File: src/rtl/sw_debounce.sv
// ============================================================================
// Module   : sw_debounce
// Brief    : N-channel slide-switch debouncer. Each channel has a two-flop
//            synchronizer and a stability counter. Optional registered
//            rise/fall pulses are enabled by defining SW_DEBOUNCE_EDGE_EN.
// Revision : 1.0 - initial release
// ============================================================================
`default_nettype none

module sw_debounce #(
    parameter int N_SW            = 4,
    parameter int DEBOUNCE_CYCLES = 1000000
) (
    input  logic            clk,
    input  logic            reset,
    input  logic [N_SW-1:0] SW,
    output logic [N_SW-1:0] sw_clean,
    output logic [N_SW-1:0] sw_rise,
    output logic [N_SW-1:0] sw_fall,
    output logic            sw_busy
);

    localparam int                CNT_W    = $clog2(DEBOUNCE_CYCLES);
    localparam logic [CNT_W-1:0] CNT_LAST = CNT_W'(DEBOUNCE_CYCLES - 1);

    generate
        if (DEBOUNCE_CYCLES < 2 || N_SW < 1) begin : g_param_check
            $error("sw_debounce: DEBOUNCE_CYCLES must be >= 2 and N_SW >= 1");
        end
    endgenerate

    typedef enum logic {
        ST_IDLE  = 1'b0,
        ST_COUNT = 1'b1
    } state_e;

    logic   [N_SW-1:0]            sync1;
    logic   [N_SW-1:0]            sync2;
    logic   [N_SW-1:0]            clean_nxt;
    logic   [N_SW-1:0][CNT_W-1:0] cnt;
    logic   [N_SW-1:0][CNT_W-1:0] cnt_nxt;
    state_e [N_SW-1:0]            state;

    always_ff @(posedge clk or posedge reset) begin
        if (reset) begin
            sync1    <= '0;
            sync2    <= '0;
            sw_clean <= '0;
            cnt      <= '0;
        end else begin
            sync1    <= SW;
            sync2    <= sync1;
            sw_clean <= clean_nxt;
            cnt      <= cnt_nxt;
        end
    end

    // A channel is counting exactly while its synchronized input disagrees
    // with the accepted level; the terminal compare wins over increment.
    always_comb begin
        clean_nxt = sw_clean;
        cnt_nxt   = '0;
        state     = '{default: ST_IDLE};
        for (int i = 0; i < N_SW; i++) begin
            state[i] = (sync2[i] != sw_clean[i]) ? ST_COUNT : ST_IDLE;
            case (state[i])
                ST_IDLE: begin
                    cnt_nxt[i] = '0;
                end
                ST_COUNT: begin
                    if (cnt[i] == CNT_LAST) begin
                        clean_nxt[i] = sync2[i];
                        cnt_nxt[i]   = '0;
                    end else begin
                        cnt_nxt[i] = cnt[i] + CNT_W'(1);
                    end
                end
                default: begin
                    cnt_nxt[i] = '0;
                end
            endcase
        end
    end

    assign sw_busy = |cnt;

`ifdef SW_DEBOUNCE_EDGE_EN
    always_ff @(posedge clk or posedge reset) begin
        if (reset) begin
            sw_rise <= '0;
            sw_fall <= '0;
        end else begin
            sw_rise <= clean_nxt & ~sw_clean;
            sw_fall <= ~clean_nxt & sw_clean;
        end
    end
`else
    assign sw_rise = '0;
    assign sw_fall = '0;
`endif

endmodule

`default_nettype wire

File: config.mk
export PLATFORM = ihp-sg13g2
export DESIGN_NAME = sw_debounce
export DESIGN_NICKNAME = d
export VERILOG_FILES = /design/src/rtl/sw_debounce.sv
export SDC_FILE = /design/constraint.sdc
export NUM_CORES = 1
export LEC_CHECK = 0
export BUFFER_PORTS_ARGS = -buffer_cell sg13g2_buf_4
export CORE_MARGIN = 24
export CORE_UTILIZATION = 35
export DETAILED_ROUTE_END_ITERATION = 10
export SLEW_MARGIN = 10
export SYNTH_ARGS = -nofsm -noshare
export SYNTH_HDL_FRONTEND = slang
export SYNTH_SLANG_ARGS = --single-unit
export TNS_END_PERCENT = 100
File: constraint.sdc
create_clock -name clk -period 4.4 [get_ports clk]
set_clock_uncertainty 0.05 [all_clocks]
set_input_delay 0.66 -clock clk [delete_from_list [all_inputs] [get_ports clk]]
set_output_delay 0.66 -clock clk [all_outputs]
set_load 0.02 [all_outputs]
File: ihp-sg13g2_excerpts/config.mk
# Some lines of ihp-sg13g2/config.mk
# The design's config.mk overrides what is set with ?=.
export DONT_USE_CELLS += \
sg13g2_lgcp_1 \
sg13g2_sighold \
sg13g2_slgcp_1 \
sg13g2_dfrbp_2
export CORE_MARGIN ?= 17.5
export PLACE_DENSITY ?= 0.65
export MIN_ROUTING_LAYER    ?= Metal2
export MAX_ROUTING_LAYER    ?= Metal5
File: ihp-sg13g2_excerpts/tech.lef
# Some lines of ihp-sg13g2/lef/sg13g2_tech.lef
LAYER Metal1
  TYPE ROUTING ;
  DIRECTION HORIZONTAL ;
  PITCH 0.42 ;
  WIDTH 0.16 ;
END Metal1
LAYER Metal2
  TYPE ROUTING ;
  DIRECTION VERTICAL ;
  PITCH 0.48 ;
  WIDTH 0.20 ;
END Metal2
LAYER Metal3
  TYPE ROUTING ;
  DIRECTION HORIZONTAL ;
  PITCH 0.42 ;
  WIDTH 0.20 ;
END Metal3
LAYER Metal4
  TYPE ROUTING ;
  DIRECTION VERTICAL ;
  PITCH 0.48 ;
  WIDTH 0.20 ;
END Metal4
LAYER Metal5
  TYPE ROUTING ;
  DIRECTION HORIZONTAL ;
  PITCH 0.42 ;
  WIDTH 0.20 ;
END Metal5
# Some lines of ihp-sg13g2/lef/sg13g2_stdcell.lef
SITE CoreSite
  CLASS CORE ;
  SIZE 0.48 BY 3.78 ;
END CoreSite
File: ihp-sg13g2_excerpts/setRC.tcl
# Some lines of ihp-sg13g2/setRC.tcl
# Resistance in kohm and capacitance in pF, per um of wire. Final timing uses extracted values instead.
set_layer_rc -layer Metal2 -resistance 2.53519E-03 -capacitance 1.69121E-04
set_layer_rc -layer Metal3 -resistance 1.54329E-03 -capacitance 1.82832E-04
set_layer_rc -layer Metal4 -resistance 6.31424E-04 -capacitance 1.66454E-04
set_layer_rc -layer Metal5 -resistance 6.84051E-04 -capacitance 8.57431E-05
set_wire_rc -signal -resistance 2.07259E-03 -capacitance 1.73072E-04
set_wire_rc -clock -resistance 2.48603E-03 -capacitance 1.44812E-04
File: ihp-sg13g2_excerpts/cells.lib
/* Excerpt of the cell library that the flow read, with its values unchanged. It holds, for a
   selection of cell families, the type with the most instances after synthesis (run 1). Some cells
   of the worst setup path after synthesis (run 1) are included. Some of that path's arcs have their
   delay table, with only the index points near the path's slews and loads. Everything else is left
   out. */
/* ihp-sg13g2/lib/sg13g2_stdcell_typ_1p20V_25C.lib */
library (sg13g2_stdcell_typ_1p20V_25C) {
  delay_model : table_lookup;
  capacitive_load_unit (1,pf);
  leakage_power_unit : "1pW";
  time_unit : "1ns";
  voltage_unit : "1V";
  nom_temperature : 25;
  nom_voltage : 1.2;
  operating_conditions (sg13g2_stdcell_typ_1p20V_25C) {
    process : 1;
    temperature : 25;
    voltage : 1.2;
  }
  lu_table_template (TIMING_DELAY_7x7ds1) {
    variable_1 : input_net_transition;
    variable_2 : total_output_net_capacitance;
  }
  cell (sg13g2_buf_4) {
    area : 14.5152;
    pin (X) {
      direction : "output";
      function : "A";
      timing () {
        related_pin : "A";
        timing_sense : positive_unate;
        timing_type : combinational;
        cell_fall (TIMING_DELAY_7x7ds1) {
          index_1 ("0.0186, 0.0966");
          index_2 ("0.001, 0.0936");
          values ( \
            "0.0624446, 0.126646", \
            "0.0998451, 0.165055" \
          );
        }
      }
    }
    pin (A) {
      direction : "input";
      capacitance : 0.00370215;
    }
  }
  cell (sg13g2_dfrbpq_1) {
    area : 48.9888;
    cell_leakage_power : 510.516;
    pin (Q) {
      direction : "output";
      function : "IQ";
      timing () {
        related_pin : "CLK";
        timing_sense : non_unate;
        timing_type : rising_edge;
        cell_fall (TIMING_DELAY_7x7ds1) {
          index_1 ("0.0186, 0.0966");
          index_2 ("0.001, 0.0234");
          values ( \
            "0.154285, 0.209118", \
            "0.191894, 0.246853" \
          );
        }
      }
    }
    pin (CLK) {
      direction : "input";
      capacitance : 0.00276968;
    }
    pin (D) {
      direction : "input";
      capacitance : 0.00141962;
    }
    pin (RESET_B) {
      direction : "input";
      capacitance : 0.00508666;
    }
    ff (IQ,IQN) {
      clear : "RESET_B'";
      clocked_on : "CLK";
      next_state : "D";
    }
  }
  cell (sg13g2_nand2b_1) {
    area : 9.072;
    pin (Y) {
      direction : "output";
      function : "!(!A_N*B)";
      timing () {
        related_pin : "B";
        timing_sense : negative_unate;
        timing_type : combinational;
        cell_fall (TIMING_DELAY_7x7ds1) {
          index_1 ("0.0966, 0.174");
          index_2 ("0.001, 0.0234");
          values ( \
            "0.0611691, 0.167966", \
            "0.0754259, 0.198831" \
          );
        }
      }
    }
    pin (A_N) {
      direction : "input";
      capacitance : 0.00224218;
    }
    pin (B) {
      direction : "input";
      capacitance : 0.00302537;
    }
  }
  cell (sg13g2_nand4_1) {
    area : 10.8864;
    pin (Y) {
      direction : "output";
      function : "!(A*B*C*D)";
      timing () {
        related_pin : "A";
        timing_sense : negative_unate;
        timing_type : combinational;
        cell_fall (TIMING_DELAY_7x7ds1) {
          index_1 ("0.0966, 0.174, 0.3294");
          index_2 ("0.001, 0.0234");
          values ( \
            "0.0832838, 0.269501", \
            "0.101703, 0.302745", \
            "0.128065, 0.362824" \
          );
        }
      }
    }
    pin (A) {
      direction : "input";
      capacitance : 0.00287103;
    }
    pin (B) {
      direction : "input";
      capacitance : 0.00301034;
    }
    pin (C) {
      direction : "input";
      capacitance : 0.00302907;
    }
    pin (D) {
      direction : "input";
      capacitance : 0.00299934;
    }
  }
  cell (sg13g2_nor2_1) {
    area : 7.2576;
    cell_leakage_power : 82.9235;
    pin (Y) {
      direction : "output";
      function : "!(A+B)";
    }
    pin (A) {
      direction : "input";
      capacitance : 0.00304068;
    }
    pin (B) {
      direction : "input";
      capacitance : 0.00291906;
    }
  }
  cell (sg13g2_nor4_1) {
    area : 10.8864;
    pin (Y) {
      direction : "output";
      function : "!(A+B+C+D)";
      timing () {
        related_pin : "A";
        timing_sense : negative_unate;
        timing_type : combinational;
        cell_rise (TIMING_DELAY_7x7ds1) {
          index_1 ("0.0186, 0.0966");
          index_2 ("0.001, 0.0234");
          values ( \
            "0.11587, 0.382602", \
            "0.141161, 0.408673" \
          );
        }
      }
      timing () {
        related_pin : "B";
        timing_sense : negative_unate;
        timing_type : combinational;
        cell_rise (TIMING_DELAY_7x7ds1) {
          index_1 ("0.0186, 0.0966, 0.174");
          index_2 ("0.001, 0.0234");
          values ( \
            "0.110973, 0.377816", \
            "0.136035, 0.404107", \
            "0.152795, 0.425111" \
          );
        }
      }
    }
    pin (A) {
      direction : "input";
      capacitance : 0.00298675;
    }
    pin (B) {
      direction : "input";
      capacitance : 0.003003;
    }
    pin (C) {
      direction : "input";
      capacitance : 0.00297233;
    }
    pin (D) {
      direction : "input";
      capacitance : 0.00283259;
    }
  }
  cell (sg13g2_xnor2_1) {
    area : 14.5152;
    cell_leakage_power : 194.767;
    pin (Y) {
      direction : "output";
      function : "!(A^B)";
    }
    pin (A) {
      direction : "input";
      capacitance : 0.00562179;
    }
    pin (B) {
      direction : "input";
      capacitance : 0.00508831;
    }
  }
}
* Word-level counts from Yosys, hierarchy flattened
Index checks and enable logic that the tools add are counted.
** Cells by class
- Add/subtract/negate cells :: 4
- Equality and inequality tests :: 8
- Muxes and demuxes :: 12
- Bitwise operators :: 4
- Reduce and logical (&&, ||, !) cells :: 5
** Operators by type and width (number)
- $pmux W20 S2 :: 4
- $add A20 B1 Y20 const B :: 4
- $eq A20 B20 Y1 const B :: 4
- $mux W20 :: 4
- $reduce_or A80 Y1 :: 1
- $reduce_and A2 Y1 :: 4
- $mux W1 :: 4
- $ne A1 B1 Y1 :: 4
- $not A1 Y1 :: 4
** Storage, ports and cells
- Register bits :: 92

* Depth between registers and ports, before layout
Gate-level depths: netlist (run 1).
- Word-level depth :: 4
- Mapped depth :: 7

* Worst setup path before layout (run 1)
No wires, ideal clock.
- Path kind :: reg-to-output
- From :: reg cnt[71] (netlist bit)
- To :: out sw_busy
- Arrival time :: 0.894 ns
- Slack :: 2.796 ns
- Stages on the path, launching flop included :: 6
- Buffers on the path :: 1
- Path through :: dfrbpq_1 > buf_4 > nor4_1 > nand4_1 > nor4_1 > nand2b_1
** Between the ends
- Cells in the longest elaborated chain, start to end :: 1
** RTL lines
- from (decl) :: line 40 : logic [N_SW-1:0][CNT_W-1:0] cnt;
- from (signal assigned) :: line 54 : cnt <= cnt_nxt;
- $reduce_or A80 Y1 :: line 85 : assign sw_busy = |cnt;
- to (decl) :: line 20 : output logic sw_busy
Every way passes these cells.

* Worst setup path after layout (run 1)
- From :: reg cnt[51] (netlist bit)
- To :: out sw_busy
Same word-level chain as after synthesis.

* Use of the excerpt's cells after synthesis (run 1)
** Instances and area
- dfrbpq_1 :: number 92, area of all instances 4507.0 um2
- nor2_1 :: number 67, area of all instances 486.3 um2
- xnor2_1 :: number 40, area of all instances 580.6 um2
- nor4_1 :: number 33, area of all instances 359.3 um2
- nand4_1 :: number 25, area of all instances 272.2 um2
- buf_4 :: number 13, area of all instances 188.7 um2
- nand2b_1 :: number 4, area of all instances 36.3 um2
- types not in the excerpt (24) :: number 228, area of all instances 2366.0 um2
- total :: number 502, area of all instances 8796.2 um2

* Slew, load and delay along the worst setup path after synthesis (run 1)
No wires, ideal clock.
** Start of the path
- Path kind :: reg-to-output
- Launch clock arrival :: 0.0000 ns
** Arc by arc
- dfrbpq_1 :: timing arc CLK -> Q, edges rise -> fall, input transition 0.0000 ns, fanout 1, output load 0.0036 pF, cell delay 0.1515 ns, arrival at the output 0.1515 ns
- buf_4 :: timing arc A -> X, edges fall -> fall, input transition 0.0218 ns, fanout 6, output load 0.0200 pF, cell delay 0.0771 ns, arrival at the output 0.2287 ns
- nor4_1 :: timing arc A -> Y, edges fall -> rise, input transition 0.0303 ns, fanout 3, output load 0.0090 pF, cell delay 0.2146 ns, arrival at the output 0.4432 ns
- nand4_1 :: timing arc A -> Y, edges rise -> fall, input transition 0.2112 ns, fanout 1, output load 0.0030 pF, cell delay 0.1268 ns, arrival at the output 0.5700 ns
- nor4_1 :: timing arc B -> Y, edges fall -> rise, input transition 0.1013 ns, fanout 1, output load 0.0031 pF, cell delay 0.1627 ns, arrival at the output 0.7328 ns
- nand2b_1 :: timing arc B -> Y, edges rise -> fall, input transition 0.1217 ns, fanout 1, output load 0.0200 pF, cell delay 0.1609 ns, arrival at the output 0.8937 ns
** At the end point
- Arrival time :: 0.8937 ns
- Required time :: 3.6900 ns
- Slack :: 2.7963 ns

==> run metrics, run 1 <==
synthesized area 8796 sq um; number of global-route vias before repair 3520; CP most frequent cell nor4_1; initial antenna violation count 0; DR vias/cell 6.635; run status complete, but fails checks; Tcrit/Tclk final 0.5124; Cell Chain, Critical Path nor4_1 -> nand4_1 -> nor4_1 -> nand2b_1 -> buf_4; power density cells 213.0 nW/um^2; violated checks fanout limit; post_cts resized 0; Mapped Cells 502; Total Routing Usage GR 0.04231; first-pass GRT wire length 21620 microns; final setup margin 2.145 ns; WS Path Type flop to output pin; maxcap violations 0; layout cell share with drive strength beyond 1 0.07031; starting density of the core 0.3583; Total Wirelength 13180 microns; endpoints failing setup 0; Fmax 0.4435 GHz; Sink Count 92; CTS Buf Count 17; Clock Latency Late Sink 0.29 ns; area delta synth->final 6.312%; Inserted Diodes 0; H-tree levels 4; hold bufs inserted after CTS 0; CP peak stage delay 0.31 ns; estimated wirelength of the detail-placed design 9535 microns; WL/cell 25.74 microns; Post-route DRC 0; r2r setup slk 2.89 ns; Layout Nets 516; CP Capture Type output pin; routability congestion estimate from global placement 0.4688; RSZ-0062 raised after global routing false; hold violation total from the final report 0; Worst path slowest cell nor4_1; sequential element share of the synthesized area 0.5124; vias 3397; tapcells inserted 0; Arrival @ worst endpoint 1.54 ns; CTS clk-pin slew, worst paths 0.03 ns; Place WS 2.431 ns; die width 206.5 microns; P_leak 997.1 nW; num ports 19; element type at the critical path start flop; CP Data Required Time 3.69 ns; CORE AREA 24550 sq um; Max Root-Sink Buffers 2; Ys Warns 1; Fin Setup TNS 0 ns; Root Buffer buf_8; distinct cell type count after synthesis 31; syn avg cell area 17.52 sq um; Yosys reg bits 92; antenna viol nets, final 0; grt ovf 0; Die Y 206.5 microns; xor/xnor share of the synthesized area 0.09571; VDD IR-drop max 0.003641 V; max-fanout violation count 1; Pre-Repair DR Iteration Count 4; Simple-Gate Fraction of Synth Area 0.2463; CTS tree built; largest net degree at the start of global routing 17; initial drt markers 238; Slew Viols, Final 0; main combinational cell family by area after synthesis simple AND/OR/NAND/NOR gates; complex-gate fraction of the synthesized area 0.05012; Relative slew margins 0.8125; final worst path period need 2.255 ns; num rows 41; Worst-Margin Slew 0.4702 ns; CP Max Fanout 6; Setup Buffers After CTS 0; Buffers on Ports 10; post-synthesis mux area share 0.01444; Hold Crit Class flop to flop; die area 42650 sq um
## synthesized netlist by cell type
cell type | count | area [sq um]
and4_1 | 5 | 72.58
mux2_1 | 7 | 127.0
a21oi_1 | 18 | 163.3
nand3_1 | 21 | 190.5
and3_1 | 7 | 88.91
inv_1 | 22 | 119.8
or4_1 | 4 | 58.06
nor2_1 | 67 | 486.3
o21ai_1 | 20 | 181.4
and2_1 | 3 | 27.22
xnor2_1 | 40 | 580.6
nand3b_1 | 3 | 38.10
buf_4 | 13 | 188.7
or2_1 | 2 | 18.14
nor3_1 | 10 | 90.72
a21o_1 | 3 | 38.10
nand2_1 | 23 | 166.9
tielo | 1 | 7.258
a21oi_2 | 4 | 58.06
dfrbpq_1 | 92 | 4507
xor2_1 | 18 | 261.3
or4_2 | 1 | 16.33
nor4_1 | 33 | 359.3
buf_1 | 24 | 174.2
buf_2 | 9 | 81.65
or3_2 | 1 | 14.52
nand2b_1 | 4 | 36.29
buf_8 | 6 | 141.5
nor4_2 | 3 | 65.32
nand4_1 | 25 | 272.2
or3_1 | 13 | 165.1
## layer usage
| layer | global-route usage | routed length (microns) |
|---|---|---|
| Metal3 | 0.06568 | 5604 |
| Metal2 | 0.1080 | 7412 |
| Metal4 | 0 | 161 |
| Metal5 | 0 | 0 |
## through the flow
stage | utilization | instance area [sq um] | power, mW | std cells | hold slack, ns
6_report | 0.3809 | 9351 | 1.992 | 512 | 0.1406
4_1_cts | 0.3809 | 9351 | 2.004 | 512 | 0.1374
3_5_place_dp | 0.3495 | 8580 | 1.206 | 491 | 0.1342
5_1_grt | 0.3809 | 9351 | 2.040 | 512 | 0.1388
2_1_floorplan | - | 8847 | 1.204 | 509 | 0.1336
3_3_place_gp | 0.3495 | 8580 | 1.204 | 491 | 0.1337
## sequential cells by signal, indices dropped and copies added (netlist names)
register  count
cnt          80
sw_clean      4
sync1         4
sync2         4
## cells by family (layout without fill, tap and decap cells)
logic type / Yosys count / in the layout
flops: 92 / 92
buf+inv: 74 / 77
mux: 7 / 7
xor+xnor: 58 / 58
compound gates: 45 / 45
simple gates: 225 / 225
other cells: 1 / 8
## placed cells by master, fill, tap and decap left out, types with 2 or more instances in the layout
cell and instances:
or4_1 4, nand2b_1 4, or3_1 13, xor2_1 18, nand2_1 23, nor4_1 33
a21o_1 3, nor2_1 67, nand3b_1 3, nor4_2 3, and4_1 5, a21oi_2 4
dfrbpq_1 92, inv_1 26, and2_1 3, mux2_1 7, and3_1 7, buf_1 24
buf_16 16, o21ai_1 20, tielo 8, nor3_1 10, xnor2_1 40, nand3_1 21
buf_4 10, a21oi_1 18, nand4_1 25, or2_1 2
## final timing paths
kind / startpoint / end / depth (start not counted)
max in group asynchronous: reset / cnt[67]$_DFF_PP0_ / 6
min in group asynchronous: reset / cnt[33]$_DFF_PP0_ / 2
hold reg to reg: sync1[3]$_DFF_PP0_ / sync2[3]$_DFF_PP0_ / 0
setup reg to reg: cnt[40]$_DFF_PP0_ / cnt[59]$_DFF_PP0_ / 5
hold / removal: sync1[3]$_DFF_PP0_ / sync2[3]$_DFF_PP0_ / 0
setup / recovery: cnt[51]$_DFF_PP0_ / sw_busy / 5
## critical path: cells and delay by family, from the launching register on
kind,cells,cell delay [ns]
flops,1,0.22
simple gates,4,0.93
buf+inv,1,0.10
## report_power, final
group / internal, mW / switching, mW
clock: 0.546 / 0.250
combinational: 0.0146 / 0.0286
sequential: 1.14 / 0.00956
## area by class of cell
| type | count | area [sq um] |
|---|---|---|
| fillers | 1511 | 15200 |
| flip-flops and latches | 92 | 4507 |
| multi-input cells | 335 | 3576 |
| clock buffers | 17 | 749.3 |
| repair buffers | 34 | 319.3 |
| inverters | 22 | 119.8 |
| tie cells | 8 | 58.06 |
| clock inverters | 4 | 21.77 |
Note: power is estimated with default switching activity, not from simulation.
==> run 2: changes to the inputs <==
==> constraint.sdc (replaced) <==
create_clock -name clk -period 1.84 [get_ports clk]
set_clock_uncertainty 0.05 [all_clocks]
set_input_delay 0.276 -clock clk [delete_from_list [all_inputs] [get_ports clk]]
set_output_delay 0.276 -clock clk [all_outputs]
set_load 0.02 [all_outputs]
==> run 2 against run 1 <==
Net effect:
- the run still ends with fanout limit unresolved
- cell area grew 1.8%
- hold slack worse by 0.12 ns
- sequential cell count is the same
- critical path type unchanged
- largest power group unchanged
==> run metrics, run 2 (same netlist as run 1, synthesis figures left out) <==
run status complete, but fails checks; violated checks fanout limit; H-tree levels 4 (unchanged); tapcells inserted 0 (unchanged); reg2reg path depth 6 (+1); grt ovf 0 (unchanged); Internal 4.078 mW (+140%); Die Y 206.5 microns (unchanged); Total Routing Usage GR 0.04346 (+0.001146); Final Util 0.3880 (+0.007022); WS Path Type flop to output pin; WL/cell 25.56 microns (-0.68%); die area 42650 sq um (unchanged); number of global-route vias before repair 3496 (-0.68%); CORE AREA 24550 sq um (unchanged); Hold Crit Class primary input to flop; P_leak 986.4 nW (-1.1%); CP Capture Type output pin; Total Wirelength 13290 microns (+0.87%); initial antenna violation count 0 (unchanged); R2R Path Start cnt[40]$_DFF_PP0_; Critical Path Source cnt[51]$_DFF_PP0_; DR vias/cell 6.652 (+0.26%); Relative slew margins 0.8131 (about the same); Inserted Diodes 0 (unchanged); Root Buffer buf_8; Buffers on Ports 10 (unchanged); commonest non-fill, non-tap cells in the layout dfrbpq_1 (92), nor2_1 (67), xnor2_1 (40); starting density of the core 0.3583 (unchanged); CTS Buf Count 17 (unchanged); CTS clk-pin slew, worst paths 0.03 ns (about the same); routability congestion estimate from global placement 0.4765 (+1.6%); antenna viol nets, final 0 (unchanged); CP Max Fanout 6 (unchanged); Slew Viols, Final 0 (unchanged); endpoints failing setup 0 (unchanged); area delta synth->final 8.272%; CP Data Required Time 1.51 ns (-2.18 ns); most common cell after layout, fill and taps aside dfrbpq_1; Clock Power Share 0.400 (about the same); CTS tree built; initial drt markers 163 (-32%); Pre-Repair DR Iteration Count 4 (unchanged); Sink Count 92 (unchanged); final worst path period need 1.728 ns; switching power 693.4 uW (+140%); Max Root-Sink Buffers 2 (unchanged); Switching Share 0.1453 (+0.0008378); first-pass GRT wire length 21810 microns (+0.86%); VDD IR-drop max 0.006514 V (+79%); layout cell share with drive strength beyond 1 0.08846 (+0.01815); vias 3459 (+1.8%); hold violation total from the final report 0 (unchanged); max-fanout violation count 1 (unchanged); Fmax 0.5787 GHz; Critical Path Sink sw_busy; total power 4.772 mW (+140%); power density cells 501.1 nW/um^2 (+140%); Hold Startpoint SW[3]; Post-route DRC 0 (unchanged); maxcap violations 0 (unchanged); Arrival @ worst endpoint 1.40 ns (-0.14 ns); Comb pwr share 0.022 (about the same); r2r setup slk 0.44 ns (-2.45 ns); num rows 41 (unchanged); estimated wirelength of the detail-placed design 9521 microns (-0.15%); Tcrit/Tclk final 0.9391; fill count 1506 (-0.33%); Largest Register cnt; Clock Latency Late Sink 0.29 ns (about the same); sequential share of power 0.577 (-0.002); largest net degree at the start of global routing 17 (unchanged); Layout Nets 524 (+1.6%); FF-to-FF End cnt[59]$_DFF_PP0_; Worst-Margin Slew 0.4685 ns (-0.001623 ns); num ports 19 (unchanged); die width 206.5 microns (unchanged); element type at the critical path start flop; number of flip-flops in the largest register 80 (unchanged)
run 2: area by class of cell:
type,count,area (sq um),area share
Sequential cell,92,4507,0.4732
Multi-Input combinational cell,335,3663,0.3846
Clock buffer,17,749.3,0.07868
Timing Repair Buffer,42,402.8,0.04229
Inverter,22,121.6,0.01276
Tie cell,8,58.06,0.006096
Clock inverter,4,21.77,0.002286
run 2: power by group through the flow:
stage | Sequential (mW) | Clock [mW] | Combinational (mW)
floorplan | 2.77 | 0 | 0.105
CTS | 2.75 | 1.94 | 0.105
global placement | 2.78 | 0 | 0.103
global route | 2.76 | 2.02 | 0.120
finish | 2.76 | 1.91 | 0.107
detailed placement | 2.78 | 0 | 0.104
run 2: worst max-delay path, stage by stage, from the launching register on:
cell,delay [ns]
dfrbpq_1,0.22
nor4_2,0.21
nand4_1,0.23
nor4_1,0.21
nand2b_1,0.12
buf_4,0.11
run 2: worst min path at each step:
stage | endpoint | cells after the start | slack, ns
4_1_cts | sync1[1]$_DFF_PP0_ | 1 | 0.006
5_1_grt | sync1[1]$_DFF_PP0_ | 1 | 0.007
3_5_place_dp | sync2[0]$_DFF_PP0_ | 0 | 0.13
3_3_place_gp | sync2[0]$_DFF_PP0_ | 0 | 0.13
2_1_floorplan | sync2[0]$_DFF_PP0_ | 0 | 0.13
6_report | sync1[3]$_DFF_PP0_ | 1 | 0.02
run 2: through the flow:
stage / hold slack, ns / area, sq um / setup WS, ns / TNS (ns) / cells
after floorplan: 0.1336 / 8849 / 0.5030 / 0 / 509
after global placement: 0.1340 / 8626 / 0.2969 / 0 / 496
after detailed placement: 0.1342 / 8626 / 0.3161 / 0 / 496
after CTS: 0.006012 / 9440 / 0.04919 / 0 / 517
after global routing: 0.007224 / 9524 / -0.01099 / -0.01099 / 520
final: 0.02119 / 9524 / 0.1121 / 0 / 520
run 2: repair_timing:
item | in CTS | in global routing
resized for setup | 4 | 4
pin swaps | 0 | 2
setup buffers | 0 | 1
endpoints found under the setup margin | 1 | 1
hold endpoints to repair | 0 | 2
hold buffers | 0 | 2
run 2: metal layers:
| layer | vias up | part of all wire | wire (microns) | track usage |
|---|---|---|---|---|
| Metal3 | 48 | 0.42 | 5585 | 0.06527 |
| Metal2 | 1590 | 0.56 | 7427 | 0.1137 |
| Metal1 | 1821 | - | - | - |
| Metal4 | 0 | 0.021 | 280 | 0 |
| Metal5 | - | 0 | 0 | 0 |
==> run 3: changes to the inputs <==
--- a/config.mk
+++ b/config.mk
@@ -6,7 +6,7 @@
 export NUM_CORES = 1
 export LEC_CHECK = 0
 export BUFFER_PORTS_ARGS = -buffer_cell sg13g2_buf_4
-export CORE_MARGIN = 24
+export CORE_MARGIN = 25
 export CORE_UTILIZATION = 35
 export DETAILED_ROUTE_END_ITERATION = 10
 export SLEW_MARGIN = 10
==> constraint.sdc (replaced) <==
create_clock -name clk -period 1.6 [get_ports clk]
set_clock_uncertainty 0.05 [all_clocks]
set_input_delay 0.24 -clock clk [delete_from_list [all_inputs] [get_ports clk]]
set_output_delay 0.24 -clock clk [all_outputs]
set_load 0.02 [all_outputs]
==> run 3 against run 2 <==
Net effect:
- the run still ends with fanout limit unresolved
- first-iteration DRC count grew 58%
- total power grew 15%
- global-route usage grew 0.050 points
- clock-buffer cell count is the same
- cell area grew 2.0%
- sequential cell count is the same
- die area grew 1.9%
- core utilization grew 0.91 points
==> run metrics, run 3 (same netlist as run 1, synthesis figures left out) <==
total power 5.505 mW (+15%); routability congestion estimate from global placement 0.4571 (-4.1%); Fmax 0.6371 GHz; Clock Power Share 0.400 (about the same); WS Path Type flop to output pin; Hold Crit Class flop to flop; layout cell share with drive strength beyond 1 0.1184 (+0.02996); Switching Share 0.1464 (+0.001089); Relative slew margins 0.8545 (+0.04140); Total Wirelength 13630 microns (+2.5%); Pre-Repair DR Iteration Count 4 (unchanged); CP Capture Type output pin; most common cell after layout, fill and taps aside dfrbpq_1; CP Max Fanout 6 (unchanged); die width 208.5 microns (+0.97%); Worst-Margin Slew 0.3647 ns (-0.1038 ns); initial antenna violation count 0 (unchanged); VDD IR-drop max 0.02243 V (+240%); sequential share of power 0.576 (about the same); H-tree levels 4 (unchanged); CORE AREA 24470 sq um (-0.30%); Root Buffer buf_8; hold violation total from the final report 0 (unchanged); Slew Viols, Final 0 (unchanged); Place WS 0.2012 ns (-0.1149 ns); grt ovf 0 (unchanged); WL/cell 25.61 microns (+0.19%); power density cells 566.4 nW/um^2 (+13%); area delta synth->final 10.48%; endpoints failing setup 0 (unchanged); CP Data Required Time 1.31 ns (-0.20 ns); CTS tree built; Clock Latency Late Sink 0.29 ns (about the same); initial drt markers 257 (+58%); num rows 41 (unchanged); r2r setup slk 0.22 ns (-0.22 ns); Largest Register cnt; DR vias/cell 6.694 (+0.63%); estimated wirelength of the detail-placed design 9942 microns (+4.4%); num ports 19 (unchanged); Comb pwr share 0.024 (+0.002); P_leak 979.3 nW (-0.72%); first-pass GRT wire length 22350 microns (+2.5%); Internal 4.698 mW (+15%); number of global-route vias before repair 3588 (+2.6%); CTS clk-pin slew, worst paths 0.03 ns (about the same); vias 3561 (+2.9%); violated checks fanout limit; final worst path period need 1.570 ns; switching power 805.7 uW (+16%); number of flip-flops in the largest register 80 (unchanged); final setup margin 0.03038 ns (-0.08170 ns); Max Root-Sink Buffers 2 (unchanged); die area 43480 sq um (+1.9%); Arrival @ worst endpoint 1.28 ns (-0.12 ns); commonest non-fill, non-tap cells in the layout dfrbpq_1 (81), nor2_1 (67), xnor2_1 (40), buf_1 (40); starting density of the core 0.3594 (+0.001089); max-fanout violation count 1 (unchanged); Die Y 208.5 microns (+0.97%); Tcrit/Tclk final 0.9810; tapcells inserted 0 (unchanged); Post-route DRC 0 (unchanged); Buffers on Ports 10 (unchanged); largest net degree at the start of global routing 17 (unchanged); Sink Count 92 (unchanged); antenna viol nets, final 0 (unchanged); run status complete, but fails checks; Layout Nets 536 (+2.3%); maxcap violations 0 (unchanged); element type at the critical path start flop; Inserted Diodes 0 (unchanged); CTS Buf Count 17 (unchanged); RSZ-0062 raised after global routing true; Total Routing Usage GR 0.04396 (+0.0005049)
run 3: cell count changes in the layout (fill, tap and decap cells not counted):
| cell | previous run | this run |
|---|---|---|
| buf_1 | 29 | 40 |
| dfrbpq_1 | 92 | 81 |
| dfrbpq_2 | 0 | 11 |
| nor4_1 | 25 | 18 |
| nor4_2 | 11 | 18 |
| dlygate4sd3_1 | 2 | 4 |
| buf_4 | 11 | 10 |
run 3: layout make-up:
cell class	count	area, sq um
clock buffers	17	749.3
clock inverters	4	21.77
fillers	1464	14760
inverters	22	121.6
multi-input cells	335	3739
flip-flops and latches	92	4527
tie cells	8	58.06
repair buffers	54	500.8
run 3: worst max-delay path, stage by stage, from the launching register on:
cell	delay, ns
dfrbpq_1	0.25
nor4_2	0.18
nand4_1	0.13
nor4_1	0.18
nand2b_1	0.12
buf_4	0.11
run 3: stage by stage:
stage	hold slack [ns]	cell area (sq um)	setup TNS, ns	std cells	utilization
global placement	0.1342	8662	0	502	0.3539
floorplan	0.1336	8849	0	509	-
CTS	0.1427	9671	-0.0007065	528	0.3951
finish	0.1421	9718	0	532	0.3971
global route	0.1449	9718	-0.04563	532	0.3971
detailed placement	0.1355	8662	0	502	0.3539
run 3: worst paths after layout:
kind,depth (start not counted),start,endpoint
worst min-delay path,0,sync1[3]$_DFF_PP0_,sync2[3]$_DFF_PP0_
min in group asynchronous,3,reset,cnt[27]$_DFF_PP0_
max in group asynchronous,4,reset,cnt[0]$_DFF_PP0_
worst max register to register,5,cnt[0]$_DFF_PP0_,cnt[17]$_DFF_PP0_
worst min register to register,0,sync1[3]$_DFF_PP0_,sync2[3]$_DFF_PP0_
worst max-delay path,5,cnt[4]$_DFF_PP0_,sw_busy
run 3: power groups by stage:
stage	combinational [mW]	clock, mW	sequential [mW]
after floorplan	0.121	0	3.18
after global placement	0.119	0	3.20
after detailed placement	0.122	0	3.20
after CTS	0.131	2.23	3.17
after global routing	0.146	2.33	3.18
final	0.130	2.20	3.17
run 3: timing repair:
action	CTS	global route
resized for setup	16	10
setup endpoints to repair	1	1
pin swaps	8	11
setup buffers	1	4
hold buffers	4	0
hold endpoints to repair	4	0
run 3: per-layer routing:
layer   routed length, microns  track usage  vias to the layer above
Metal1                       -            -                     1832
Metal2                    7509       0.1147                     1652
Metal5                      15            0                        -
Metal4                     436            0                        2
Metal3                    5665      0.06646                       75
